<file path="config.mk">
export PLATFORM = ihp-sg13g2
export DESIGN_NAME = tx_seq_frp_insert_flat
export DESIGN_NICKNAME = d
export VERILOG_FILES = /design/src/rtl/tx_seq_frp_insert_pkg.sv /design/src/rtl/tx_seq_frp_insert_if.sv /design/src/rtl/tx_seq_frp_insert_tail_field_calc.sv /design/src/rtl/tx_seq_frp_insert.sv /design/src/flat_wrapper.sv
export SDC_FILE = /design/constraint.sdc
export NUM_CORES = 1
export LEC_CHECK = 0
export ABC_AREA = 0
export ABC_CLOCK_PERIOD_IN_PS = 11200
export BUFFER_PORTS_ARGS = -buffer_cell sg13g2_buf_2
export CAP_MARGIN = 5
export CORE_AREA = 25 25 351 354
export CTS_CLUSTER_DIAMETER = 120
export DETAILED_ROUTE_END_ITERATION = 10
export DIE_AREA = 0 0 376 379
export GPL_ROUTABILITY_DRIVEN = 0
export GPL_TIMING_DRIVEN = 0
export PLACE_DENSITY = 0.65
export SLEW_MARGIN = 40
export SYNTH_ARGS = -nofsm -noshare
export SYNTH_HDL_FRONTEND = slang
export SYNTH_HIERARCHICAL = 1
export SYNTH_SLANG_ARGS = --single-unit
</file>
<file path="constraint.sdc">
create_clock -name clk -period 11.2 [get_ports clk]
set_input_delay 2.24 -clock clk [delete_from_list [all_inputs] [get_ports clk]]
set_output_delay 2.24 -clock clk [all_outputs]
set_load 0.02 [all_outputs]
</file>
<file path="src/rtl/tx_seq_frp_insert_pkg.sv">
// tx_seq_frp_insert_pkg: shared word geometry, tail link field layout and flow command helpers
package tx_seq_frp_insert_pkg;
    localparam int LOG_FPW   = 2;
    localparam int FPW       = 1 << LOG_FPW;
    localparam int FLIT_W    = 128;
    localparam int DWIDTH    = FPW * FLIT_W;
    localparam int RRP_LO    = 64;
    localparam int FRP_LO    = 72;
    localparam int SEQ_LO    = 80;
    localparam int RTC_LO    = 91;
    localparam int RTC_MAX   = 31;
    localparam int TOK_CNT_W = 10;
    localparam logic [5:0] CMD_PRET  = 6'h01;
    localparam logic [5:0] CMD_IRTRY = 6'h03;

    typedef logic [FLIT_W-1:0] flit_t;

    typedef struct packed {
        logic [7:0] rrp;
        logic [7:0] frp;
        logic [2:0] seq;
        logic [4:0] rtc;
    } tail_fld_t;

    function automatic logic [5:0] cmd(input flit_t f);
        return f[5:0];
    endfunction

    function automatic logic is_flow(input flit_t f);
        return cmd(f) == CMD_PRET || cmd(f) == CMD_IRTRY;
    endfunction

    function automatic flit_t ins_fields(input flit_t f, input tail_fld_t t);
        flit_t r;
        r = f;
        r[RRP_LO +: 8] = t.rrp;
        r[FRP_LO +: 8] = t.frp;
        r[SEQ_LO +: 3] = t.seq;
        r[RTC_LO +: 5] = t.rtc;
        return r;
    endfunction
endpackage

</file>
<file path="src/rtl/tx_seq_frp_insert_if.sv">
// tx_seq_frp_insert_if: FPW-flit word bus (per-flit valid/header/tail flags plus data)
interface tx_seq_frp_insert_if;
    import tx_seq_frp_insert_pkg::*;
    logic [FPW-1:0]    valid;
    logic [FPW-1:0]    hdr;
    logic [FPW-1:0]    tail;
    logic [DWIDTH-1:0] data;
    modport master (output valid, hdr, tail, data);
    modport slave  (input  valid, hdr, tail, data);
endinterface

</file>
<file path="src/rtl/tx_seq_frp_insert_tail_field_calc.sv">
// tx_tail_field_calc: ascending prefix walk over the word assigning SEQ/FRP/RTC to each tail
module tx_tail_field_calc import tx_seq_frp_insert_pkg::*; (
    input  logic [FPW-1:0]       valid_i,
    input  logic [FPW-1:0]       hdr_i,
    input  logic [FPW-1:0]       tail_i,
    input  logic [FPW-1:0]       flow_i,
    input  logic                 in_flow_i,
    input  logic [2:0]           seq_cnt_i,
    input  logic [7:0]           frp_ptr_i,
    input  logic [7:0]           rrp_i,
    input  logic [TOK_CNT_W-1:0] tok_cnt_i,
    output logic [FPW-1:0]       rb_we_o,
    output logic [FPW-1:0]       ins_o,
    output tail_fld_t            fld_o [FPW],
    output logic                 in_flow_o,
    output logic [2:0]           seq_cnt_o,
    output logic [7:0]           frp_ptr_o,
    output logic [TOK_CNT_W-1:0] rtc_sum_o
);
    logic                 open;
    logic                 flow_hdr;
    logic                 nf;
    logic [4:0]           rtc;
    logic [TOK_CNT_W-1:0] avail;

    // A valid flit belongs to a non-flow packet if it opens one or continues an open one.
    always_comb begin
        open      = in_flow_i;
        seq_cnt_o = seq_cnt_i;
        frp_ptr_o = frp_ptr_i;
        avail     = tok_cnt_i;
        rtc_sum_o = '0;
        rb_we_o   = '0;
        ins_o     = '0;
        flow_hdr  = 1'b0;
        nf        = 1'b0;
        rtc       = '0;
        for (int f = 0; f < FPW; f++) begin
            flow_hdr   = valid_i[f] & hdr_i[f] & flow_i[f];
            nf         = valid_i[f] & ~flow_hdr & (hdr_i[f] | open);
            rtc        = (avail > TOK_CNT_W'(RTC_MAX)) ? 5'(RTC_MAX) : avail[4:0];
            fld_o[f]   = '{rrp: rrp_i,
                           frp: nf ? frp_ptr_o : 8'h0,
                           seq: nf ? seq_cnt_o : 3'h0,
                           rtc: nf ? rtc : 5'h0};
            rb_we_o[f] = nf;
            ins_o[f]   = flow_hdr | (nf & tail_i[f]);
            if (nf & tail_i[f]) begin
                seq_cnt_o = seq_cnt_o + 3'd1;
                avail     = avail - TOK_CNT_W'(rtc);
                rtc_sum_o = rtc_sum_o + TOK_CNT_W'(rtc);
            end
            if (nf) begin
                frp_ptr_o = frp_ptr_o + 8'd1;
                open      = ~tail_i[f];
            end
        end
        in_flow_o = open;
    end
endmodule

</file>
<file path="src/rtl/tx_seq_frp_insert.sv">
// tx_seq_frp_insert: inserts RRP/FRP/SEQ/RTC into tail flits and drives retry-buffer write strobes
module tx_seq_frp_insert import tx_seq_frp_insert_pkg::*; (
    input  logic                 clk,
    input  logic                 res_n,
    tx_seq_frp_insert_if.slave   d_in,
    tx_seq_frp_insert_if.master  d_out,
    input  logic [7:0]           rrp_in,
    input  logic [7:0]           tokens_in,
    output logic [FPW-1:0]       rb_we,
    output logic [7:0]           rb_base_addr,
    output logic [TOK_CNT_W-1:0] tokens_pending
);
    logic [2:0]           seq_cnt_q, seq_cnt_d;
    logic [7:0]           frp_ptr_q, frp_ptr_d;
    logic [TOK_CNT_W-1:0] tok_cnt_q, tok_cnt_d;
    logic                 in_flow_q, in_flow_d;
    logic [7:0]           rrp_q;
    logic [FPW-1:0]       flow, ins, we_d;
    tail_fld_t            fld [FPW];
    logic [TOK_CNT_W-1:0] rtc_sum;
    logic [TOK_CNT_W:0]   tok_sum;
    logic [DWIDTH-1:0]    data_d;

    always_comb begin
        for (int f = 0; f < FPW; f++) flow[f] = is_flow(d_in.data[f*FLIT_W +: FLIT_W]);
    end

    tx_tail_field_calc u_calc (
        .valid_i   (d_in.valid),
        .hdr_i     (d_in.hdr),
        .tail_i    (d_in.tail),
        .flow_i    (flow),
        .in_flow_i (in_flow_q),
        .seq_cnt_i (seq_cnt_q),
        .frp_ptr_i (frp_ptr_q),
        .rrp_i     (rrp_q),
        .tok_cnt_i (tok_cnt_q),
        .rb_we_o   (we_d),
        .ins_o     (ins),
        .fld_o     (fld),
        .in_flow_o (in_flow_d),
        .seq_cnt_o (seq_cnt_d),
        .frp_ptr_o (frp_ptr_d),
        .rtc_sum_o (rtc_sum)
    );

    always_comb begin
        for (int f = 0; f < FPW; f++)
            data_d[f*FLIT_W +: FLIT_W] = ins[f] ? ins_fields(d_in.data[f*FLIT_W +: FLIT_W], fld[f])
                                                : d_in.data[f*FLIT_W +: FLIT_W];
    end

    // Returned RTC never exceeds tok_cnt_q, so the sum stays non-negative; only the upper bound saturates.
    assign tok_sum   = {1'b0, tok_cnt_q} - {1'b0, rtc_sum} + {3'b0, tokens_in};
    assign tok_cnt_d = tok_sum[TOK_CNT_W] ? '1 : tok_sum[TOK_CNT_W-1:0];

    assign tokens_pending = tok_cnt_q;

    always_ff @(posedge clk or negedge res_n) begin
        if (!res_n) begin
            seq_cnt_q    <= '0;
            frp_ptr_q    <= '0;
            tok_cnt_q    <= '0;
            in_flow_q    <= 1'b0;
            rrp_q        <= '0;
            d_out.valid  <= '0;
            d_out.hdr    <= '0;
            d_out.tail   <= '0;
            d_out.data   <= '0;
            rb_we        <= '0;
            rb_base_addr <= '0;
        end else begin
            seq_cnt_q    <= seq_cnt_d;
            frp_ptr_q    <= frp_ptr_d;
            tok_cnt_q    <= tok_cnt_d;
            in_flow_q    <= in_flow_d;
            rrp_q        <= rrp_in;
            d_out.valid  <= d_in.valid;
            d_out.hdr    <= d_in.hdr;
            d_out.tail   <= d_in.tail;
            d_out.data   <= data_d;
            rb_we        <= we_d;
            rb_base_addr <= frp_ptr_q;
        end
    end
endmodule

</file>
<file path="src/flat_wrapper.sv">
// flat-port wrapper written by rule: the top's interface ports become plain ports
module tx_seq_frp_insert_flat import tx_seq_frp_insert_pkg::*;
  (clk, res_n, rrp_in, tokens_in, rb_we, rb_base_addr, tokens_pending, d_in_valid, d_in_hdr, d_in_tail, d_in_data, d_out_valid, d_out_hdr, d_out_tail, d_out_data);
  tx_seq_frp_insert_if d_in_i ();
  tx_seq_frp_insert_if d_out_i ();
  input  logic clk;
  input  logic res_n;
  input  logic [7:0] rrp_in;
  input  logic [7:0] tokens_in;
  output logic [FPW-1:0] rb_we;
  output logic [7:0] rb_base_addr;
  output logic [TOK_CNT_W-1:0] tokens_pending;
  input wire logic [$bits(d_in_i.valid)-1:0] d_in_valid;
  input wire logic [$bits(d_in_i.hdr)-1:0] d_in_hdr;
  input wire logic [$bits(d_in_i.tail)-1:0] d_in_tail;
  input wire logic [$bits(d_in_i.data)-1:0] d_in_data;
  output wire logic [$bits(d_out_i.valid)-1:0] d_out_valid;
  output wire logic [$bits(d_out_i.hdr)-1:0] d_out_hdr;
  output wire logic [$bits(d_out_i.tail)-1:0] d_out_tail;
  output wire logic [$bits(d_out_i.data)-1:0] d_out_data;
  assign d_in_i.valid = d_in_valid;
  assign d_in_i.hdr = d_in_hdr;
  assign d_in_i.tail = d_in_tail;
  assign d_in_i.data = d_in_data;
  assign d_out_valid = d_out_i.valid;
  assign d_out_hdr = d_out_i.hdr;
  assign d_out_tail = d_out_i.tail;
  assign d_out_data = d_out_i.data;
  tx_seq_frp_insert u_core (.clk(clk), .res_n(res_n), .d_in(d_in_i), .d_out(d_out_i), .rrp_in(rrp_in), .tokens_in(tokens_in), .rb_we(rb_we), .rb_base_addr(rb_base_addr), .tokens_pending(tokens_pending));
endmodule
</file>
==> results of run 1 <==
## layer usage
metal / up-vias / part of all wire / wire length [microns] / track usage
Metal3: 779 / 0.43 / 66000 / 0.204
Metal1: 8167 / - / - / -
Metal5: - / 0.014 / 2220 / 0.00721
Metal4: 46 / 0.049 / 7580 / 0.0124
Metal2: 8786 / 0.51 / 77600 / 0.327
## layout by cell type, fill, tap and decap left out, types with 7 or more instances in the layout
master,n
buf_2,1098
dfrbpq_1,566
buf_1,231
nor2_1,124
mux2_1,101
buf_16,98
nand2_1,75
o21ai_1,61
xnor2_1,60
a21oi_1,49
inv_1,45
and2_1,35
nand3_1,34
xor2_1,29
nor3_1,28
a221oi_1,28
nand2b_1,22
a21o_1,18
a22oi_1,17
nor2b_1,13
nor4_1,13
nand4_1,13
or3_1,12
buf_8,8
buf_4,8
and3_1,8
or2_1,7
## path summary, 6_finish.rpt
kind,startpoint,end,depth (start not counted),slack (ns)
setup / recovery,d_in_data[4],u_core/tokens_pending[8],33,3.95
hold / removal,u_core/frp_ptr_q[3],u_core/rb_base_addr[3],0,0.19
setup reg to reg,u_core/tokens_pending[8],u_core/tokens_pending[8],32,5.92
hold reg to reg,u_core/frp_ptr_q[3],u_core/rb_base_addr[3],0,0.19
max in group asynchronous,res_n,u_core/d_out.data[434],7,7.58
min in group asynchronous,res_n,u_core/tokens_pending[9],3,2.63
## flip-flops by register name (all words and copies together) (netlist names)
signal	cells
u_core/d_out.data	512
u_core/seq_cnt_q	3
u_core/rb_we	4
u_core/in_flow_q	1
u_core/d_out.tail	4
u_core/rrp_q	8
u_core/rb_base_addr	8
u_core/frp_ptr_q	8
u_core/d_out.valid	4
u_core/tokens_pending	10
u_core/d_out.hdr	4
## final cells by class
type | instances | area share
Sequential cell | 566 | 0.523
Timing Repair Buffer | 1228 | 0.205
Multi-Input combinational cell | 779 | 0.163
Clock buffer | 99 | 0.0842
Buffer | 116 | 0.0196
Inverter | 45 | 0.00462
Tie cell | 3 | 0.000410
Antenna cell | 3 | 0.000308
Clock inverter | 1 | 0.000137
## power by group
part / switching, mW / total [mW] / internal (mW)
registers: 0.0515 / 2.92 / 2.86
logic: 0.567 / 0.943 / 0.376
clock network: 0.621 / 1.90 / 1.28
## critical path: cells and delay by family
family                 cells  cell delay (ns)
AND/OR/NAND/NOR           15             2.21
XOR/XNOR                   3             0.64
AO/OA/AOI/OAI              9             1.35
buffers and inverters      6             0.97
## through the flow
stage                     hold WS [ns]  cell area (sq um)
after floorplan                  0.191              37700
after global placement           0.194              47500
after detailed placement         0.195              48600
after CTS                        0.151              53000
after global routing             0.143              53100
final                            0.193              53100
## kinds of logic after synthesis
| kind of cell | count (synthesis) | synth area share |
|---|---|---|
| buffers and inverters | 161 | 0.0341 |
| multiplexers | 101 | 0.0486 |
| other | 1 | 0.000193 |
| AND/OR/NAND/NOR | 412 | 0.0969 |
| AO/OA/AOI/OAI | 177 | 0.0498 |
| XOR/XNOR | 89 | 0.0343 |
| flip-flops | 566 | 0.736 |
==> impl_metrics.json, run 1 <==
{
  "drv_fanout": 1,
  "io_pins": 1088,
  "endpoint_kind": "register",
  "worstPathArrival_ns": 7.43,
  "drt_first_pass_iters": 5,
  "maxSlewHeadroom": 0.835,
  "yosysMostFrequentCell": "dfrbpq_1",
  "yosysSeqAreaShare": 0.736,
  "ys_ff_latch": 566,
  "synth_cells": 1507,
  "synth.top_cell.area_share": 0.736,
  "grt_start_max_net_pins": 17,
  "cts_setup_buffers": 0,
  "setup-violations-final": 0,
  "fmax_ghz": 0.138,
  "netlist_area_sq_um": 37700,
  "via_per_inst": 6.26,
  "finalNetCount": 3370,
  "tap_cells": 0,
  "dpl.hpwl_microns": 134000,
  "wl_microns": 153000,
  "max-cap-violations": 0,
  "grt.total_usage": 0.134,
  "drive_above_1_share": 0.435,
  "required_ns": 11.38,
  "finClkSkew_ns": 0.0333,
  "antenna_found_initial": 5,
  "grt_pass1_vias": 17108,
  "cpMostUsedCell": "o21ai_1",
  "grt_pass1_wl_microns": 196000,
  "synthToLayoutAreaGrowth_pct": 40.8,
  "min_period_over_period": 0.647,
  "power_mw": 5.76,
  "hold_viol": 0,
  "tritoncts": "built",
  "status": "finished, violations left",
  "die_h_microns": 379,
  "synthTopCellsByArea": "dfrbpq_1 (74%), mux2_1 (4.9%), nor2_1 (2.4%)",
  "avgSynthCellArea_sq_um": 25.0,
  "seqCellArea_sq_um": 27700,
  "drc_errors": 0,
  "max-vdd-ir-drop_mv": 1.39,
  "cp_max_fo": 8,
  "maxSlewViolCount": 0,
  "clk_path_buf_depth": 3,
  "period_needed_ns": 7.25,
  "max_stage_delay_ns": 0.30,
  "rsz0062_at_grt": "false",
  "cts_made_buffers": 89,
  "synth_commonest_cells": "dfrbpq_1 (566), nor2_1 (124), mux2_1 (101)",
  "final_antenna_net_count": 0,
  "clock_latency_ns": 0.34,
  "vias": 17778,
  "place_ws_ns": 3.62,
  "path_class": "input pin to register",
  "tightestPinTransition_ns": 0.414,
  "cts_resized": 0,
  "hold_class": "register to register",
  "ys.flop_type": "dfrbpq_1",
  "failed_checks": "fanout limit",
  "setup_ws_ns": 3.95,
  "tns_ns": 0,
  "crit_path_top_delay_cell": "a221oi_1",
  "drtIter0Drc": 1626,
  "fin_cells": 2840,
  "cts_root_buffer": "buf_16",
  "ys_warn_count": 5,
  "wire_per_inst_microns": 54.0,
  "cts_hold_buf": 0,
  "power_leakage_nw": 3760,
  "fin_util": 0.502,
  "dp_cells": 2737,
  "clkSinkCount": 566,
  "portBuffers": 1083,
  "placementRows": 86,
  "start_kind": "input pin",
  "synth_cell_types": 38,
  "fillCellCount": 5649,
  "dieArea_sq_um": 143000,
  "cts.clk_slew.worst_paths_ns": 0.03,
  "start_util": 0.356,
  "core-area_sq_um": 106000,
  "p_per_area_nw_per_um2": 109,
  "yosysTopAreaCell": "dfrbpq_1",
  "htreeDepth": 4,
  "die_w_microns": 376,
  "multi_input_area_sq_um": 8650,
  "grt_overflow_total": 0
}
Power figures use the tool's default switching activity.
==> run 2, diff against run 1 <==
Settings changed: ABC_CLOCK_PERIOD_IN_PS 11200 to 6800, CORE_AREA 25 25 351 354 to 25 25 345 348, DIE_AREA 0 0 376 379 to 0 0 370 373, PLACE_DENSITY 0.65 to 0.67.
Clock period 11.2 ns to 6.8 ns, I/O delays scaled along.
==> impl_metrics.json, run 2 (synthesis gave the netlist of run 1 again) <==
{
  "status": "finished, violations left",
  "failed_checks": "fanout limit",
  "vias": 18027,
  "min_period_over_period": 0.940,
  "maxSlewViolCount": 0,
  "clk_path_buf_depth": 3,
  "drv_fanout": 1,
  "cts.clk_slew.worst_paths_ns": 0.03,
  "cts_made_buffers": 89,
  "seq_power_share": 0.505,
  "regMostFlops": "u_core/d_out.data",
  "cts_hold_buf": 0,
  "finalNetCount": 3376,
  "dr_wl_metal4_microns": 10000,
  "grt_pass1_wl_microns": 198000,
  "via_per_inst": 6.34,
  "metal2_length_microns": 73200,
  "core-area_sq_um": 103000,
  "combPwrFrac": 0.166,
  "cp_max_fo": 8,
  "die_h_microns": 373,
  "portBuffers": 1083,
  "highest_layer": "Metal5",
  "maxSlewHeadroom": 0.836,
  "htreeDepth": 4,
  "grt_overflow_total": 0,
  "fin_area_sq_um": 53100,
  "synthToLayoutAreaGrowth_pct": 40.9,
  "placementRows": 85,
  "endpoint_kind": "register",
  "required_ns": 6.99,
  "max_stage_delay_ns": 0.28,
  "finClkSkew_ns": 0.0374,
  "max-cap-violations": 0,
  "tritoncts": "built",
  "fmax_ghz": 0.156,
  "holdWs_ns": 0.201,
  "start_util": 0.367,
  "io_pins": 1088,
  "placed_area_sq_um": 48600,
  "largest_reg_flops": 512,
  "worstPathArrival_ns": 6.58,
  "cpMostUsedCell": "buf_1",
  "fillCellCount": 5407,
  "grt_pass1_vias": 17706,
  "multi_input_area_sq_um": 8650,
  "drt_first_pass_iters": 5,
  "die_w_microns": 370,
  "grt_start_max_net_pins": 17,
  "layout_commonest_cell": "buf_2",
  "cts_resized": 0,
  "clkPwrFrac": 0.329,
  "tightestPinTransition_ns": 0.412,
  "wire_per_inst_microns": 54.4,
  "grt.total_usage": 0.140,
  "dpl.hpwl_microns": 134000,
  "wl_microns": 155000,
  "layout_common_cells": "buf_2 (1100), dfrbpq_1 (566), buf_1 (235), nor2_1 (124), mux2_1 (101)",
  "seqCellArea_sq_um": 27700,
  "hold_class": "register to register",
  "final_antenna_net_count": 0,
  "clock_latency_ns": 0.35,
  "crit_path_top_delay_cell": "xnor2_1",
  "start_kind": "input pin",
  "drtIter0Drc": 1377,
  "worst-path-buf-inv": 10,
  "setup-violations-final": 0,
  "wl_metal3_microns": 68800,
  "hold_viol": 0,
  "tap_cells": 0,
  "cts_root_buffer": "buf_16",
  "switching_share": 0.218,
  "antenna_found_initial": 2,
  "power.switching_mw": 2.07,
  "p_per_area_nw_per_um2": 179,
  "cts_setup_buffers": 0,
  "critPathTopFamily": "simple AND/OR/NAND/NOR gates",
  "power_mw": 9.51,
  "max-vdd-ir-drop_mv": 3.73,
  "path_class": "input pin to register",
  "drive_above_1_share": 0.434,
  "dieArea_sq_um": 138000,
  "p_int_mw": 7.44,
  "power_leakage_nw": 3550,
  "period_needed_ns": 6.40,
  "drc_errors": 0,
  "clkSinkCount": 566
}
==> run 2: final cells by class <==
type / instances / share of cell area
flip-flops and latches: 566 / 0.522
repair buffers: 1234 / 0.206
multi-input cells: 779 / 0.163
clock buffers: 98 / 0.0837
plain buffers: 116 / 0.0196
inverters: 45 / 0.00461
tie cells: 3 / 0.000410
clock inverters: 2 / 0.000308
diodes: 1 / 0.000103
==> run 2: metal layers <==
layer   global-route usage  up-vias
Metal1                   -     8196
Metal2               0.316     8919
Metal3               0.222      839
Metal4              0.0238       73
Metal5             0.00835        -
==> run 2: final timing paths <==
check	start	to	slack, ns	depth (start not counted)
setup / recovery	d_in_data[4]	u_core/tokens_pending[8]	0.40	35
max in group asynchronous	res_n	u_core/d_out.data[13]	4.05	7
setup reg to reg	u_core/tokens_pending[8]	u_core/tokens_pending[8]	1.41	32
hold / removal	u_core/frp_ptr_q[6]	u_core/rb_base_addr[6]	0.20	0
hold reg to reg	u_core/frp_ptr_q[6]	u_core/rb_base_addr[6]	0.20	0
min in group asynchronous	res_n	u_core/tokens_pending[8]	1.67	3
==> run 2: worst register-to-register path, delay by kind of cell, from the launching register on <==
family | cells | stage delay [ns]
AO/OA/AOI/OAI | 9 | 1.44
XOR/XNOR | 1 | 0.28
buffers and inverters | 10 | 1.61
flip-flops | 1 | 0.25
AND/OR/NAND/NOR | 12 | 1.69
==> run 2: power by group through the flow <==
| stage | clock (mW) | combinational (mW) | sequential (mW) |
|---|---|---|---|
| after floorplan | 0 | 0.755 | 4.94 |
| after global placement | 0 | 1.46 | 4.94 |
| after detailed placement | 0 | 1.54 | 4.83 |
| after CTS | 3.14 | 1.55 | 4.80 |
| after global routing | 3.25 | 1.69 | 4.82 |
| final | 3.13 | 1.58 | 4.80 |
==> run 2: per-stage QoR <==
stage / setup TNS (ns) / util / cells / setup slack, ns
floorplan: 0 / - / 1509 / 1.60
global placement: -701.10 / 0.463 / 2592 / -1.79
detailed placement: 0 / 0.474 / 2738 / 0.131
CTS: 0 / 0.517 / 2838 / 0.483
global route: -0.0647 / 0.518 / 2843 / -0.0206
finish: 0 / 0.518 / 2844 / 0.405
==> run 3, diff against run 2 <==
Settings changed: ABC_AREA 0 to 1, CORE_AREA 25 25 345 348 to 25 25 348 351, DIE_AREA 0 0 370 373 to 0 0 373 376, PLACE_DENSITY 0.67 to 0.64.
==> impl_metrics.json, run 3 <==
{
  "htreeDepth": 4,
  "hold_viol": 0,
  "period_needed_ns": 6.26,
  "max_stage_delay_ns": 0.27,
  "synth.top_cell.area_share": 0.784,
  "multi_input_area_sq_um": 6540,
  "cts_root_buffer": "buf_16",
  "antenna_cells": 0,
  "grt_start_max_net_pins": 17,
  "start_kind": "input pin",
  "path_class": "input pin to register",
  "drt_first_pass_iters": 5,
  "crit_path_top_delay_cell": "a21oi_1",
  "final_antenna_net_count": 0,
  "largest_reg_flops": 512,
  "cts_setup_buffers": 0,
  "rsz0062_at_grt": "false",
  "io_pins": 1088,
  "wire_per_inst_microns": 54.4,
  "drc_errors": 0,
  "dr_wl_metal4_microns": 4470,
  "tap_cells": 0,
  "tightestPinTransition_ns": 0.398,
  "netlist_area_sq_um": 35300,
  "clkSinkCount": 566,
  "die_w_microns": 373,
  "wl_microns": 144000,
  "drive_above_1_share": 0.471,
  "grt_overflow_total": 0,
  "cp_max_fo": 8,
  "via_per_inst": 5.84,
  "drtIter0Drc": 1065,
  "max-vdd-ir-drop_mv": 2.82,
  "seqCellArea_sq_um": 27700,
  "cts_made_buffers": 89,
  "antenna_found_initial": 1,
  "grt_pass1_vias": 15627,
  "failed_checks": "fanout limit",
  "endpoint_kind": "register",
  "status": "finished, violations left",
  "finClkSkew_ns": 0.00929,
  "tritoncts": "built",
  "dpl.hpwl_microns": 126000,
  "wl_metal3_microns": 62600,
  "yosysTopAreaCell": "dfrbpq_1",
  "portBuffers": 1087,
  "layout_commonest_cell": "buf_2",
  "synth_cell_types": 33,
  "vias": 15436,
  "dieArea_sq_um": 140000,
  "ys_ff_latch": 566,
  "avgSynthCellArea_sq_um": 26.5,
  "yosysSeqAreaShare": 0.784,
  "required_ns": 7.00,
  "finalNetCount": 3178,
  "start_util": 0.341,
  "die_h_microns": 376,
  "synth_commonest_cells": "dfrbpq_1 (566), nand2_1 (121), nor2_1 (110)",
  "fmax_ghz": 0.160,
  "ys_warn_count": 5,
  "max-cap-violations": 0,
  "core-area_sq_um": 104000,
  "fin_cells": 2645,
  "dp_cells": 2545,
  "layout_common_cells": "buf_2 (1090), dfrbpq_1 (566), buf_1 (177), nand2_1 (120), nor2_1 (110)",
  "metal2_length_microns": 76400,
  "clk_path_buf_depth": 3,
  "synthTopCellsByArea": "dfrbpq_1 (78%), mux2_1 (4.9%), xnor2_1 (2.5%)",
  "power_mw": 9.18,
  "ys.flop_type": "dfrbpq_1",
  "synthToLayoutAreaGrowth_pct": 43.1,
  "power_leakage_nw": 3750,
  "fillCellCount": 5698,
  "p_per_area_nw_per_um2": 181,
  "min_period_over_period": 0.920,
  "grt_pass1_wl_microns": 182000,
  "setup-violations-final": 0,
  "synth_cells": 1334,
  "clock_latency_ns": 0.32,
  "maxSlewViolCount": 0,
  "yosysMostFrequentCell": "dfrbpq_1",
  "grt.total_usage": 0.128,
  "drv_fanout": 1,
  "regMostFlops": "u_core/d_out.data",
  "placementRows": 85,
  "maxSlewHeadroom": 0.841,
  "worstPathArrival_ns": 6.46,
  "cts.clk_slew.worst_paths_ns": 0.03,
  "hold_class": "register to register"
}
## run 3: routing by layer
metal,up-vias,track usage,part of all wire
Metal2,7684,0.319,0.53
Metal3,391,0.197,0.43
Metal4,28,0.00701,0.031
Metal1,7333,-,-
Metal5,-,0.00171,0.0043
## run 3: cell type report
cell class / instances / area share
Sequential cell: 566 / 0.548
Clock inverter: 1 / 0.000143
Timing Repair Buffer: 1209 / 0.212
Multi-Input combinational cell: 612 / 0.129
Buffer: 66 / 0.0113
Inverter: 89 / 0.0101
Clock buffer: 99 / 0.0883
Tie cell: 3 / 0.000430
## run 3: cell families after synthesis
logic type,Yosys count,synth area share
XOR/XNOR,73,0.0300
other,1,0.000205
AO/OA/AOI/OAI,77,0.0207
flip-flops,566,0.784
AND/OR/NAND/NOR,366,0.0848
multiplexers,96,0.0493
buffers and inverters,155,0.0306
## run 3: power by group
part	total (mW)	internal [mW]	switching, mW
Combinational	1.24	0.481	0.754
Clock	3.14	2.10	1.03
Sequential	4.80	4.72	0.0811
## run 3: final timing paths
kind,startpoint,endpoint,slack [ns],cells past startpoint
setup / recovery,d_in_data[3],u_core/tokens_pending[6],0.54,46
hold / removal,u_core/frp_ptr_q[7],u_core/rb_base_addr[7],0.20,0
setup reg to reg,u_core/in_flow_q,u_core/tokens_pending[6],1.75,43
hold reg to reg,u_core/frp_ptr_q[7],u_core/rb_base_addr[7],0.20,0
max in group asynchronous,res_n,u_core/d_out.data[438],4.04,8
min in group asynchronous,res_n,u_core/d_out.data[38],1.68,4
## run 3: critical path: cells and delay by family
kind	cells	cell delay, ns
AND/OR/NAND/NOR	22	1.92
buffers and inverters	13	1.62
AO/OA/AOI/OAI	6	0.87
XOR/XNOR	5	0.72
## run 3: stage by stage
step                       util  instance area, sq um  hold slack, ns  setup WS [ns]  TNS (ns)
final                     0.488                 50600           0.204          0.544         0
after global routing      0.488                 50600           0.214         0.0882         0
after CTS                 0.488                 50600           0.207          0.470         0
after detailed placement  0.445                 46100           0.199          0.112         0
after global placement    0.436                 45200           0.197          -1.74   -699.58
after floorplan               -                 35400           0.193           1.92         0
## run 3: timing repair
action,CTS,global route
hold buffers,0,0
gates resized for setup,0,1
endpoints found under the setup margin,0,7
